File: src/rtl/if_fetch_unit.sv
// Instruction-fetch stage: owns the fetch PC, runs the imem req/ack handshake and buffers
// returned words in a small FIFO feeding IF/ID. Define FETCH_PERF_EN to add perf counters.
module if_fetch_unit #(
    parameter int          PC_W      = 12,
    parameter int          INST_W    = 19,
    parameter int unsigned RESET_PC  = 32'd0,
    parameter int          BUF_DEPTH = 2
) (
    input  logic              clk,
    input  logic              reset,
    input  logic              stall,
    input  logic              redirect,
    input  logic [PC_W-1:0]   redirect_pc,
    output logic              imem_req,
    output logic [PC_W-1:0]   imem_addr,
    input  logic              imem_ack,
    input  logic [INST_W-1:0] imem_data,
    output logic [INST_W-1:0] data,
    output logic [PC_W-1:0]   PCplus,
    output logic              IF_Flush
`ifdef FETCH_PERF_EN
    ,
    output logic [15:0]       perf_fetch_cnt,
    output logic [15:0]       perf_drop_cnt
`endif
);

    localparam int PTR_W = $clog2(BUF_DEPTH);
    localparam int CNT_W = PTR_W + 1;
    localparam logic [CNT_W-1:0] DEPTH_C = CNT_W'(BUF_DEPTH);

    typedef enum logic [0:0] {
        ST_FETCH   = 1'b0,
        ST_DISCARD = 1'b1
    } state_e;

    state_e            state_q, state_d;
    logic [PC_W-1:0]   fetch_pc_q, fetch_pc_d;
    logic [PC_W-1:0]   req_addr_q, req_addr_d;
    logic              outst_q, outst_d;
    logic [PTR_W-1:0]  wr_ptr_q, wr_ptr_d;
    logic [PTR_W-1:0]  rd_ptr_q, rd_ptr_d;
    logic [CNT_W-1:0]  count_q, count_d;
    logic [INST_W-1:0] inst_mem_q [BUF_DEPTH];
    logic [PC_W-1:0]   pcp_mem_q  [BUF_DEPTH];
    logic              push_s, pop_s, flush_s, ack_s, empty_s;
    logic [PC_W-1:0]   pc_inc_s;

    // Request is gated by reset so it is low as soon as reset asserts, with no clock.
    assign imem_req  = reset & (outst_q | (state_q == ST_DISCARD) | (count_q < DEPTH_C));
    assign imem_addr = outst_q ? req_addr_q : fetch_pc_q;
    assign ack_s     = imem_req & imem_ack;
    assign IF_Flush  = redirect;
    assign empty_s   = (count_q == {CNT_W{1'b0}});
    assign pc_inc_s  = fetch_pc_q + PC_W'(1'b1);
    assign data      = empty_s ? {INST_W{1'b0}} : inst_mem_q[rd_ptr_q];
    assign PCplus    = empty_s ? {PC_W{1'b0}}   : pcp_mem_q[rd_ptr_q];

    // Next-state: handshake tracking, FETCH/DISCARD sequencing and FIFO bookkeeping.
    always_comb begin
        state_d    = state_q;
        fetch_pc_d = fetch_pc_q;
        outst_d    = outst_q;
        req_addr_d = req_addr_q;
        wr_ptr_d   = wr_ptr_q;
        rd_ptr_d   = rd_ptr_q;
        count_d    = count_q;
        push_s     = 1'b0;
        pop_s      = 1'b0;
        flush_s    = 1'b0;

        if (imem_req) begin
            outst_d    = ~imem_ack;
            req_addr_d = imem_addr;
        end else begin
            outst_d    = 1'b0;
            req_addr_d = req_addr_q;
        end

        case (state_q)
            ST_FETCH: begin
                if (redirect) begin
                    flush_s    = 1'b1;
                    fetch_pc_d = redirect_pc;
                    if (imem_req && !imem_ack) begin
                        state_d = ST_DISCARD;
                    end else begin
                        state_d = ST_FETCH;
                    end
                end else begin
                    push_s     = ack_s;
                    pop_s      = ~stall & ~empty_s;
                    fetch_pc_d = ack_s ? pc_inc_s : fetch_pc_q;
                end
            end
            ST_DISCARD: begin
                // Only the newest redirect target survives; the old word is never pushed.
                if (redirect) begin
                    flush_s    = 1'b1;
                    fetch_pc_d = redirect_pc;
                end else begin
                    fetch_pc_d = fetch_pc_q;
                end
                if (ack_s) begin
                    state_d = ST_FETCH;
                end else begin
                    state_d = ST_DISCARD;
                end
            end
            default: begin
                state_d = ST_FETCH;
            end
        endcase

        if (flush_s) begin
            wr_ptr_d = {PTR_W{1'b0}};
            rd_ptr_d = {PTR_W{1'b0}};
            count_d  = {CNT_W{1'b0}};
        end else begin
            wr_ptr_d = push_s ? wr_ptr_q + PTR_W'(1'b1) : wr_ptr_q;
            rd_ptr_d = pop_s  ? rd_ptr_q + PTR_W'(1'b1) : rd_ptr_q;
            case ({push_s, pop_s})
                2'b10:   count_d = count_q + CNT_W'(1'b1);
                2'b01:   count_d = count_q - CNT_W'(1'b1);
                default: count_d = count_q;
            endcase
        end
    end

    // Control state registers.
    always_ff @(posedge clk or negedge reset) begin
        if (!reset) begin
            state_q    <= ST_FETCH;
            fetch_pc_q <= PC_W'(RESET_PC);
            req_addr_q <= {PC_W{1'b0}};
            outst_q    <= 1'b0;
            wr_ptr_q   <= {PTR_W{1'b0}};
            rd_ptr_q   <= {PTR_W{1'b0}};
            count_q    <= {CNT_W{1'b0}};
        end else begin
            state_q    <= state_d;
            fetch_pc_q <= fetch_pc_d;
            req_addr_q <= req_addr_d;
            outst_q    <= outst_d;
            wr_ptr_q   <= wr_ptr_d;
            rd_ptr_q   <= rd_ptr_d;
            count_q    <= count_d;
        end
    end

    // FIFO storage; contents are masked by the empty flag so no reset is needed.
    always_ff @(posedge clk) begin
        if (push_s) begin
            inst_mem_q[wr_ptr_q] <= imem_data;
            pcp_mem_q[wr_ptr_q]  <= pc_inc_s;
        end
    end

`ifdef FETCH_PERF_EN
    logic [15:0] fetch_cnt_q, drop_cnt_q;
    logic [16:0] drop_sum_s;
    logic        drop_word_s;

    assign drop_word_s    = ack_s & (redirect | (state_q == ST_DISCARD));
    assign drop_sum_s     = {1'b0, drop_cnt_q} + 17'(drop_word_s)
                          + (flush_s ? 17'(count_q) : 17'd0);
    assign perf_fetch_cnt = fetch_cnt_q;
    assign perf_drop_cnt  = drop_cnt_q;

    // Saturating counters of pushed words and of dropped or flushed words.
    always_ff @(posedge clk or negedge reset) begin
        if (!reset) begin
            fetch_cnt_q <= 16'h0000;
            drop_cnt_q  <= 16'h0000;
        end else begin
            fetch_cnt_q <= (push_s && (fetch_cnt_q != 16'hFFFF)) ? fetch_cnt_q + 16'h0001
                                                                 : fetch_cnt_q;
            drop_cnt_q  <= drop_sum_s[16] ? 16'hFFFF : drop_sum_s[15:0];
        end
    end
`endif

endmodule
File: config.mk
export PLATFORM = ihp-sg13g2
export DESIGN_NAME = if_fetch_unit
export DESIGN_NICKNAME = d
export VERILOG_FILES = /design/src/rtl/if_fetch_unit.sv
export SDC_FILE = /design/constraint.sdc
export NUM_CORES = 1
export LEC_CHECK = 0
export ABC_AREA = 0
export ABC_CLOCK_PERIOD_IN_PS = 2850
export BUFFER_PORTS_ARGS = -buffer_cell sg13g2_buf_2
export CORE_AREA = 20 20 207 210
export DETAILED_ROUTE_END_ITERATION = 8
export DIE_AREA = 0 0 227 230
export SYNTH_ARGS = -nofsm -noshare
export SYNTH_HDL_FRONTEND = slang
export SYNTH_SLANG_ARGS = --single-unit
File: constraint.sdc
create_clock -name clk -period 2.85 [get_ports clk]
set_input_delay 0.57 -clock clk [delete_from_list [all_inputs] [get_ports clk]]
set_output_delay 0.57 -clock clk [all_outputs]
set_load 0.005 [all_outputs]
==> results by group, run 1 <==
STA
  • Setup TNS: 0 ns
  • # setup viols final: 0
  • Max Clk Rate: slightly below 500 MHz
  • Slew Viols, Final: 0
  • Final Hold Viols: 0
  • Min Tclk post-route: around 2.1 ns
  • Final Hold Slack: around 0.28 ns
  • RSZ-0062 raised after global routing: no
  • Final period utilization: just over 70%
  • Clk_skew: about 0.006 ns
  • Slew Limit Headroom: approximately 79%
  • Worst Tran Pin Value: 0.525 ns
  • Number of max-fanout violations in the final report: 1

Finish
  • Antenna Cells: 0
  • Multi-input logic area: 0.00353 sq mm
  • Final non-filler cell total: about 630
  • P&R area growth vs syn: 20.3%
  • Leading cell types in the layout, fill and taps excluded: dfrbpq_1, buf_2, tiehi
  • Most common cell after layout, fill and taps aside: dfrbpq_1
  • Filler Cells Inserted: around 2300
  • Ratio of cells with drive above 1 in the final layout: between 10% and 20%
  • Final #Nets: ~670
  • Non-Filler Cell Area, Final: slightly above 0.01 sq mm
  • FF/Latch Area: around 0.0045 sq mm

Placement
  • Dpl cell area: ~0.0096 sq mm
  • DP Wirelength: roughly 13000 microns
  • Buffers on Ports: 80
  • Routability-driven placement congestion ratio: approximately 0.53
  • Placed cells: 611

Route
  • Final wirelength: 16700 microns
  • Metal4 WL: ~44 microns
  • Routed wl Metal3: between 8000 and 9000 microns
  • Via-per-instance ratio: 5.50
  • 1st-iter DRT viols: between 100 and 150
  • Wl on Metal2: 7970 microns
  • Routed wire per std cell: ~26 microns
  • Drt pass-1 iters: 4
  • Routed Antenna Nets: 0
  • Top Layer Used: Metal5
  • Detailed-route DRC error count: 0
  • DR vias: roughly 3500

Floorplan
  • Starting Density: approximately 25%
  • Die area: roughly 0.052 sq mm
  • # IOs: slightly above 80
  • Die height: about 230 microns
  • Die Span X: ~230 microns
  • Row cnt: between 40 and 50
  • Tap cell count: 0
  • Core area: between 0.03 and 0.04 sq mm

Clock network
  • Clock Tree Buf Depth: 2
  • Clock root cell: buf_8
  • Post-CTS setup buffers: 0
  • TritonCTS clock tree: built
  • CTS sink count: 92
  • CTS hold repair buffers: 0
  • Total CTS buffers: 17
  • H-tree levels: 4
  • Clock-pin transition on the worst setup and hold timing paths: around 0.030 ns
  • Worst skew pair latency: approximately 0.29 ns
  • Post-CTS Resized: 0

Worst hold path
  • Worst hold path type: register to register

Global routing
  • Remaining global-route overflow: 0
  • Vias in the first global route: about 3800
  • Initial antenna violation count: 0
  • Pin count of the biggest net entering global routing: 17
  • First-pass GRT wire length: ~25000 microns
  • Total GRT Usage: under 10%

Worst setup path
  • Crit. End Element: output pin
  • Arrival @ worst endpoint: approximately 1.5 ns
  • Crit Path Max Fanout: 8
  • Setup CP Type: register to output pin
  • Slowest-stage cell, CP: nor2_1
  • Req. time, crit path: about 2.3 ns
  • CP startpoint kind: register
  • Crit-path max cell delay: roughly 0.24 ns
  • Reg2reg setup slack: around 1.4 ns
  • CP Cell Sequence: nor2_1, buf_2, buf_1, buf_1, a21oi_1, buf_2

Yosys
  • Unique cell type count in the Yosys netlist: 34
  • Mapped Cells: ~470
  • Share of the yosys chip area belonging to registers: a little over half
  • Avg Synthesized Cell Area: 18.3 sq um
  • Synth warnings: 1
  • Mapped Area: 0.00860 sq mm
  • Flops & latches, synth: 92

Power
  • Leakage: ~1600 nW
  • Max IR drop VDD: around 4.6 mV
  • Pwr Density: approximately 380 mW/mm^2

Outcome
  • Failing checks: max-fanout violations
  • Status: finished with violations

Flow run
  • Maxcap violations: 0
-- synthesized netlist by cell type --
| master | number | share of area (%) |
|---|---|---|
| nand2b_1 | 35 | 3.7 |
| mux2_1 | 58 | 12 |
| nand2b_2 | 1 | 0.17 |
| nor2_1 | 23 | 1.9 |
| a221oi_1 | 2 | 0.34 |
| buf_1 | 18 | 1.5 |
| nand3_1 | 9 | 0.95 |
| xnor2_1 | 13 | 2.2 |
| or2_1 | 7 | 0.74 |
| nor2_2 | 1 | 0.13 |
| a21o_1 | 4 | 0.59 |
| nor3_1 | 2 | 0.21 |
| xor2_1 | 1 | 0.17 |
| a22oi_1 | 7 | 0.88 |
| tiehi | 1 | 0.084 |
| nand4_1 | 3 | 0.38 |
| buf_2 | 9 | 0.95 |
| buf_8 | 7 | 1.9 |
| nor2b_2 | 1 | 0.15 |
| o21ai_1 | 34 | 3.6 |
| and2_1 | 1 | 0.11 |
| a21oi_1 | 47 | 5.0 |
| buf_4 | 8 | 1.4 |
| or4_1 | 1 | 0.17 |
| and3_1 | 2 | 0.30 |
| nor4_1 | 2 | 0.25 |
| dfrbpq_1 | 92 | 52 |
| nand3b_1 | 1 | 0.15 |
| nor2b_1 | 3 | 0.32 |
| and4_1 | 1 | 0.17 |
| nor3_2 | 2 | 0.38 |
| inv_1 | 11 | 0.70 |
| nand2_1 | 61 | 5.1 |
| nor4_2 | 3 | 0.76 |
-- report_power, final --
part / switching (mW) / internal (mW)
Combinational: 0.205 / 0.224
Clock: 0.394 / 0.843
Sequential: 0.114 / 2.11
-- per-stage QoR --
stage / util [%] / total power [mW] / setup slack, ns
after floorplan: - / 2.52 / 1.39
after global placement: 27.7 / 2.66 / 0.963
after detailed placement: 27.7 / 2.68 / 0.882
after CTS: 29.9 / 3.93 / 0.694
after global routing: 29.9 / 4.05 / 0.607
final: 29.9 / 3.89 / 0.795
-- critical path, delay by kind of cell (launching register included) --
kind / cells / cell delay (ns)
buffers and inverters: 4 / 0.67
and+or+nand+nor: 1 / 0.24
DFF: 1 / 0.22
AOI/OAI and AO/OA: 1 / 0.06
-- metal layers --
metal,vias to the layer above,GRT usage (%)
Metal5,-,0
Metal1,1921,-
Metal2,1536,9.55
Metal4,2,0
Metal3,16,8.10
-- worst paths after layout --
check                                          startpoint                           to  depth (start not counted)
worst max register to register          state_q$_DFF_PN0_  inst_mem_q[1][18]$_DFFE_PP_                          4
min in group asynchronous                           reset    req_addr_q[8]$_DFFE_PN0P_                          1
worst min-delay path            pcp_mem_q[1][4]$_DFFE_PP_    pcp_mem_q[1][4]$_DFFE_PP_                          2
worst min register to register  pcp_mem_q[1][4]$_DFFE_PP_    pcp_mem_q[1][4]$_DFFE_PP_                          2
worst max-delay path               count_q[1]$_DFFE_PN0P_                      data[8]                          6
max in group asynchronous                           reset   fetch_pc_q[11]$_DFFE_PN0P_                          2
-- logic make-up after synthesis --
group / Yosys count / share of synthesized area (%)
other: 1 / 0.0844
AOI/OAI and AO/OA: 94 / 10.4
buffers and inverters: 53 / 6.44
and+or+nand+nor: 159 / 16.1
DFF: 92 / 52.4
muxes: 58 / 12.2
xor gates and xnor gates: 14 / 2.36
-- registers in the layout (all words and copies together), names as in the netlist --
signal and count:
count_q 2, state_q 1, outst_q 1, pcp_mem_q 24, fetch_pc_q 12, wr_ptr_q 1, rd_ptr_q 1, req_addr_q 12
inst_mem_q 38
-- area by class of cell --
type                    instances  share of cell area (%)
inverters                      11                   0.579
multi-input cells             325                    34.1
flip-flops and latches         92                    43.6
repair buffers                121                    9.94
clock inverters                 4                   0.210
tie cells                      62                    4.35
clock buffers                  17                    7.24
(Power assumes the default switching activity.)
==> run 2: changes to the inputs <==
Settings changed: ABC_CLOCK_PERIOD_IN_PS 2850 to 2050.
Clock period 2.85 ns to 2.05 ns, I/O delays scaled along.
==> run 2 against run 1 <==
- the flow still finishes with violations (max-fanout violations)
- largest cell class unchanged
- register-to-register slack worse by 0.71 ns
- count of clock-buffer cells in the layout stayed put
- clock skew grew 0.00091 ns
- sequential share of layout area fell by 0.22 points
- design area rose by 0.51%
- combinational power rose by 40%
- cell count grew 1.3%
- largest power group unchanged
- critical path type unchanged
- clock power grew 40%
==> results by group, run 2 (synthesized netlist as in run 1, its figures left out) <==
Worst setup path
  • Req. time, crit path: roughly 1.6 ns
  • Crit. End Element: output pin
  • CP startpoint: count_q[1]$_DFFE_PN0P_
  • Arrival @ worst endpoint: 1.33 ns
  • CP startpoint kind: register
  • Reg2reg setup slack: 0.65 ns
  • Crit Path Max Fanout: 8
  • Setup CP Type: register to output pin
  • Reg2Reg Capture Point: pcp_mem_q[0][11]$_DFFE_PP_
  • Critical R2R Launch: fetch_pc_q[0]$_DFFE_PN0P_
  • Setup crit end: PCplus[6]
  • R2R cell count: 4

Clock network
  • Clock Tree Buf Depth: 2
  • Clock root cell: buf_8
  • Worst skew pair latency: around 0.30 ns
  • CTS sink count: 92
  • Clock-pin transition on the worst setup and hold timing paths: about 0.030 ns
  • TritonCTS clock tree: built
  • H-tree levels: 4
  • Total CTS buffers: 17
  • CTS hold repair buffers: 0
  • Post-CTS Resized: 0
  • Post-CTS setup buffers: 0

Floorplan
  • Die height: 230 microns
  • Tap cell count: 0
  • # IOs: just over 80
  • Row cnt: between 40 and 50
  • Die Span X: about 230 microns
  • Starting Density: between 20% and 30%
  • Die area: roughly 0.052 sq mm
  • Core area: 0.0346 sq mm

STA
  • Max Clk Rate: between 500 and 600 MHz
  • # setup viols final: 0
  • Final Hold Slack: ~0.26 ns
  • Slew Viols, Final: 0
  • Min Tclk post-route: between 1.5 and 2 ns
  • Final period utilization: between 80 and 90%
  • Worst Tran Pin Value: ~0.4 ns
  • Number of max-fanout violations in the final report: 1
  • RSZ-0062 raised after global routing: no
  • Slew Limit Headroom: 83.7%
  • Final Hold Viols: 0
  • Clk_skew: about 0.0068 ns
  • Setup TNS: 0 ns

Placement
  • Buffers on Ports: 80
  • Dpl cell area: between 0.009 and 0.01 sq mm
  • Routability-driven placement congestion ratio: 0.529
  • DP Wirelength: approximately 13000 microns

Finish
  • P&R area growth vs syn: 21.0%
  • Ratio of cells with drive above 1 in the final layout: roughly 16%
  • Utilization after layout: 30.1%
  • Most common cell after layout, fill and taps aside: dfrbpq_1
  • Antenna Cells: 0
  • Leading cell types in the layout, fill and taps excluded: dfrbpq_1, buf_2, tiehi
  • Non-Filler Cell Area, Final: approximately 0.010 sq mm
  • Max reg flops: 38
  • Most flop-heavy register: inst_mem_q
  • Top flop regs: inst_mem_q: 38 flops, pcp_mem_q: 24 flops
  • Final #Nets: 674

Power
  • Pwr Density: about 520 mW/mm^2
  • Power share of the clock group: a little under a third
  • Seq pwr share: 57.0%
  • Leakage: 1570 nW
  • Total power: approximately 5.4 mW
  • NetSw: 0.996 mW
  • Int Pwr: 4.42 mW
  • Switching share of power: between 10% and 20%
  • Max IR drop VDD: 4.60 mV
  • Logic pwr share: between 10% and 20%

Route
  • Routed wire per std cell: between 20 and 30 microns
  • Top Layer Used: Metal4
  • Routed wl Metal3: between 8000 and 9000 microns
  • Drt pass-1 iters: 4
  • Wl on Metal2: approximately 7800 microns
  • Final wirelength: between 15000 and 20000 microns
  • Metal4 WL: between 100 and 150 microns
  • Detailed-route DRC error count: 0
  • Routed Antenna Nets: 0
  • Via-per-instance ratio: ~5.4
  • 1st-iter DRT viols: 97
  • DR vias: roughly 3500

Global routing
  • Vias in the first global route: a little under 4000
  • Total GRT Usage: roughly 4.4%
  • Initial antenna violation count: 0
  • Remaining global-route overflow: 0
  • First-pass GRT wire length: about 26000 microns
  • Pin count of the biggest net entering global routing: 17

Outcome
  • Failing checks: max-fanout violations
  • Status: finished with violations

Flow run
  • Maxcap violations: 0

Worst hold path
  • Worst hold path type: primary input to register
## run 2: changes by cell type in the layout (fill, tap and decap cells not counted)
cell / change
buf_2: -3
buf_1: +11
## run 2: critical path, stage by stage, from the launching register on
cell and delay (ns):
dfrbpq_1 0.23, nor2_1 0.13, buf_1 0.22, buf_1 0.23, a21oi_1 0.12, buf_2 0.11
## run 2: final cells by class
type	instances	area, sq um
clock buffer	17	749
clock inverter	4	21.8
fill	2276	24200
sequential	92	4510
tie	62	450
inverter	11	59.9
multi-input combinational	325	3530
timing repair buffer	129	1080
## run 2: worst min path at each step
stage	endpoint	from	slack [ns]	cells past startpoint
2_1_floorplan	pcp_mem_q[1][10]$_DFFE_PP_	pcp_mem_q[1][10]$_DFFE_PP_	0.26	2
3_3_place_gp	pcp_mem_q[1][4]$_DFFE_PP_	pcp_mem_q[1][4]$_DFFE_PP_	0.27	2
3_5_place_dp	pcp_mem_q[1][10]$_DFFE_PP_	pcp_mem_q[1][10]$_DFFE_PP_	0.28	2
4_1_cts	outst_q$_DFF_PN0_	imem_ack	0.24	2
5_1_grt	outst_q$_DFF_PN0_	imem_ack	0.24	2
6_report	outst_q$_DFF_PN0_	imem_ack	0.26	2
## run 2: metal layers
layer | vias to the layer above | track usage (%)
Metal5 | - | 0
Metal4 | 0 | 0
Metal3 | 23 | 8.40
Metal2 | 1507 | 9.39
Metal1 | 1933 | -
## run 2: power by group through the flow
stage	Clock, mW	Sequential (mW)	Combinational, mW
floorplan	0	3.05	0.457
global placement	0	3.11	0.591
detailed placement	0	3.11	0.600
CTS	1.76	3.09	0.607
global route	1.83	3.13	0.677
finish	1.73	3.09	0.600
## run 2: stage by stage
| step | worst slack (ns) | std cells |
|---|---|---|
| after floorplan | 0.868 | 532 |
| after global placement | 0.458 | 619 |
| after detailed placement | 0.411 | 619 |
| after CTS | 0.255 | 640 |
| after global routing | 0.122 | 640 |
| final | 0.310 | 640 |
==> run 3: changes to the inputs <==
Settings changed: ABC_CLOCK_PERIOD_IN_PS 2050 to 1710.
Clock period 2.05 ns to 1.71 ns, I/O delays scaled along.
==> run 3 against run 2 <==
- the flow still finishes with violations (max-fanout violations)
- power rose by 20%
- core utilization up 0.36 points
- critical path depth shrank 1
- hold slack worse by 0.051 ns
- non-clock buffer count grew 13
- via count rose by 3.9%
- cell count increased by 2.0%
- register-to-register slack got worse by 0.27 ns
- combinational power is 24% higher
- setup slack worse by 0.15 ns
- global-route usage barely moved
- sequential share of layout area down 0.52 points
- largest power group unchanged
==> results by group, run 3 (synthesized netlist as in run 1, its figures left out) <==
STA
  • Final Hold Viols: 0
  • Max Clk Rate: between 600 and 700 MHz
  • Final period utilization: about nine tenths
  • Setup TNS: 0 ns
  • Number of max-fanout violations in the final report: 1
  • Slew Limit Headroom: a little under 90%
  • Worst Tran Pin Value: ~0.32 ns
  • Min Tclk post-route: between 1.5 and 2 ns
  • Setup WS post-layout: about 0.16 ns
  • # setup viols final: 0
  • Slew Viols, Final: 0
  • Final Hold Slack: 0.206 ns
  • Clk_skew: 0.00900 ns
  • RSZ-0062 raised after global routing: no

Clock network
  • Clock-pin transition on the worst setup and hold timing paths: ~0.03 ns
  • Clock Tree Buf Depth: 2
  • CTS sink count: 92
  • H-tree levels: 4
  • CTS hold repair buffers: 0
  • TritonCTS clock tree: built
  • Total CTS buffers: 17
  • Worst skew pair latency: 0.30 ns
  • Clock root cell: buf_8

Route
  • 1st-iter DRT viols: between 100 and 150
  • Routed Antenna Nets: 0
  • Drt pass-1 iters: 4
  • DR vias: about 3600
  • Final wirelength: 17100 microns
  • Detailed-route DRC error count: 0
  • Via-per-instance ratio: roughly 5.5
  • Routed wire per std cell: about 26 microns

Power
  • Pwr Density: approximately 600 mW/mm^2
  • Max IR drop VDD: 21.3 mV
  • Leakage: between 1500 and 2000 nW

Global routing
  • First-pass GRT wire length: approximately 26000 microns
  • Vias in the first global route: 3911
  • Remaining global-route overflow: 0
  • Total GRT Usage: under 10%
  • Pin count of the biggest net entering global routing: 17
  • Initial antenna violation count: 0

Placement
  • Buffers on Ports: 80
  • Dpl ws: roughly 0.14 ns
  • DP Wirelength: 13700 microns
  • Routability-driven placement congestion ratio: about 0.54

Finish
  • Leading cell types in the layout, fill and taps excluded: dfrbpq_1, buf_2, tiehi
  • P&R area growth vs syn: 22.4%
  • Antenna Cells: 0
  • Final #Nets: between 600 and 700
  • Max reg flops: 38
  • Most flop-heavy register: inst_mem_q
  • Filler Cells Inserted: 2300
  • Most common cell after layout, fill and taps aside: dfrbpq_1
  • Top flop regs: inst_mem_q: 38 flops, pcp_mem_q: 24 flops
  • Ratio of cells with drive above 1 in the final layout: approximately 17%

Worst setup path
  • CP Cell Sequence: buf_1, buf_1, mux2_1, buf_2
  • Crit. End Element: output pin
  • CP startpoint kind: register
  • Req. time, crit path: between 1 and 1.5 ns
  • Crit-path max cell delay: around 0.27 ns
  • Slowest-stage cell, CP: dfrbpq_1
  • Setup CP Type: register to output pin
  • Arrival @ worst endpoint: 1.21 ns
  • Cell mode on critical path: buf_1
  • Crit Path Max Fanout: 7

Floorplan
  • Row cnt: 49
  • Core area: 0.0346 sq mm
  • Die area: roughly 0.052 sq mm
  • Die height: about 230 microns
  • Starting Density: between 20% and 30%
  • Die Span X: between 200 and 250 microns
  • Tap cell count: 0
  • # IOs: slightly above 80

Outcome
  • Status: finished with violations
  • Failing checks: max-fanout violations

Flow run
  • Maxcap violations: 0

Worst hold path
  • Worst hold path type: primary input to register
## run 3: stage by stage
step                      area [sq um]  power (mW)  utilization, %  cells
after global routing             10500        6.74            30.4    653
after detailed placement          9720        4.46            28.1    628
after floorplan                   9040        4.20               -    532
after CTS                        10500        6.55            30.3    649
final                            10500        6.50            30.4    653
after global placement            9710        4.44            28.1    627
## run 3: power breakdown
part	internal (mW)	total [mW]	switching, mW
Combinational	0.385	0.743	0.358
Clock	1.41	2.07	0.658
Sequential	3.52	3.69	0.171
## run 3: critical path, delay by kind of cell, from the launching register on
family / cells / cell delay, ns
multiplexers: 1 / 0.21
buffers and inverters: 3 / 0.44
flip-flops: 1 / 0.27
## run 3: final cells by class
type	instances	area, sq um	area share [%]
clock buffer	17	749	7.12
clock inverter	4	21.8	0.207
inverter	11	59.9	0.569
multi-input combinational	325	3530	33.6
sequential	92	4510	42.8
tie	62	450	4.28
timing repair buffer	142	1200	11.4
## run 3: final timing paths
check | start | end | slack, ns | depth (start not counted)
setup / recovery | outst_q$_DFF_PN0_ | imem_addr[8] | 0.16 | 4
hold / removal | imem_ack | outst_q$_DFF_PN0_ | 0.21 | 2
setup reg to reg | outst_q$_DFF_PN0_ | req_addr_q[6]$_DFFE_PN0P_ | 0.38 | 4
hold reg to reg | pcp_mem_q[1][7]$_DFFE_PP_ | pcp_mem_q[1][7]$_DFFE_PP_ | 0.28 | 2
max in group asynchronous | reset | fetch_pc_q[0]$_DFFE_PN0P_ | 0.58 | 5
min in group asynchronous | reset | state_q$_DFF_PN0_ | 0.29 | 1
## run 3: what timing repair did
action	CTS	global route
setup endpoints to repair	16	8
pin swaps	0	1
setup buffers	0	4
gates resized for setup	1	0
## run 3: metal layers
metal | GRT usage, % | routed length [microns] | vias to the layer above
Metal1 | - | - | 1970
Metal5 | 0 | 0 | -
Metal4 | 0 | 48 | 0
Metal3 | 8.50 | 8980 | 21
Metal2 | 9.45 | 8060 | 1606
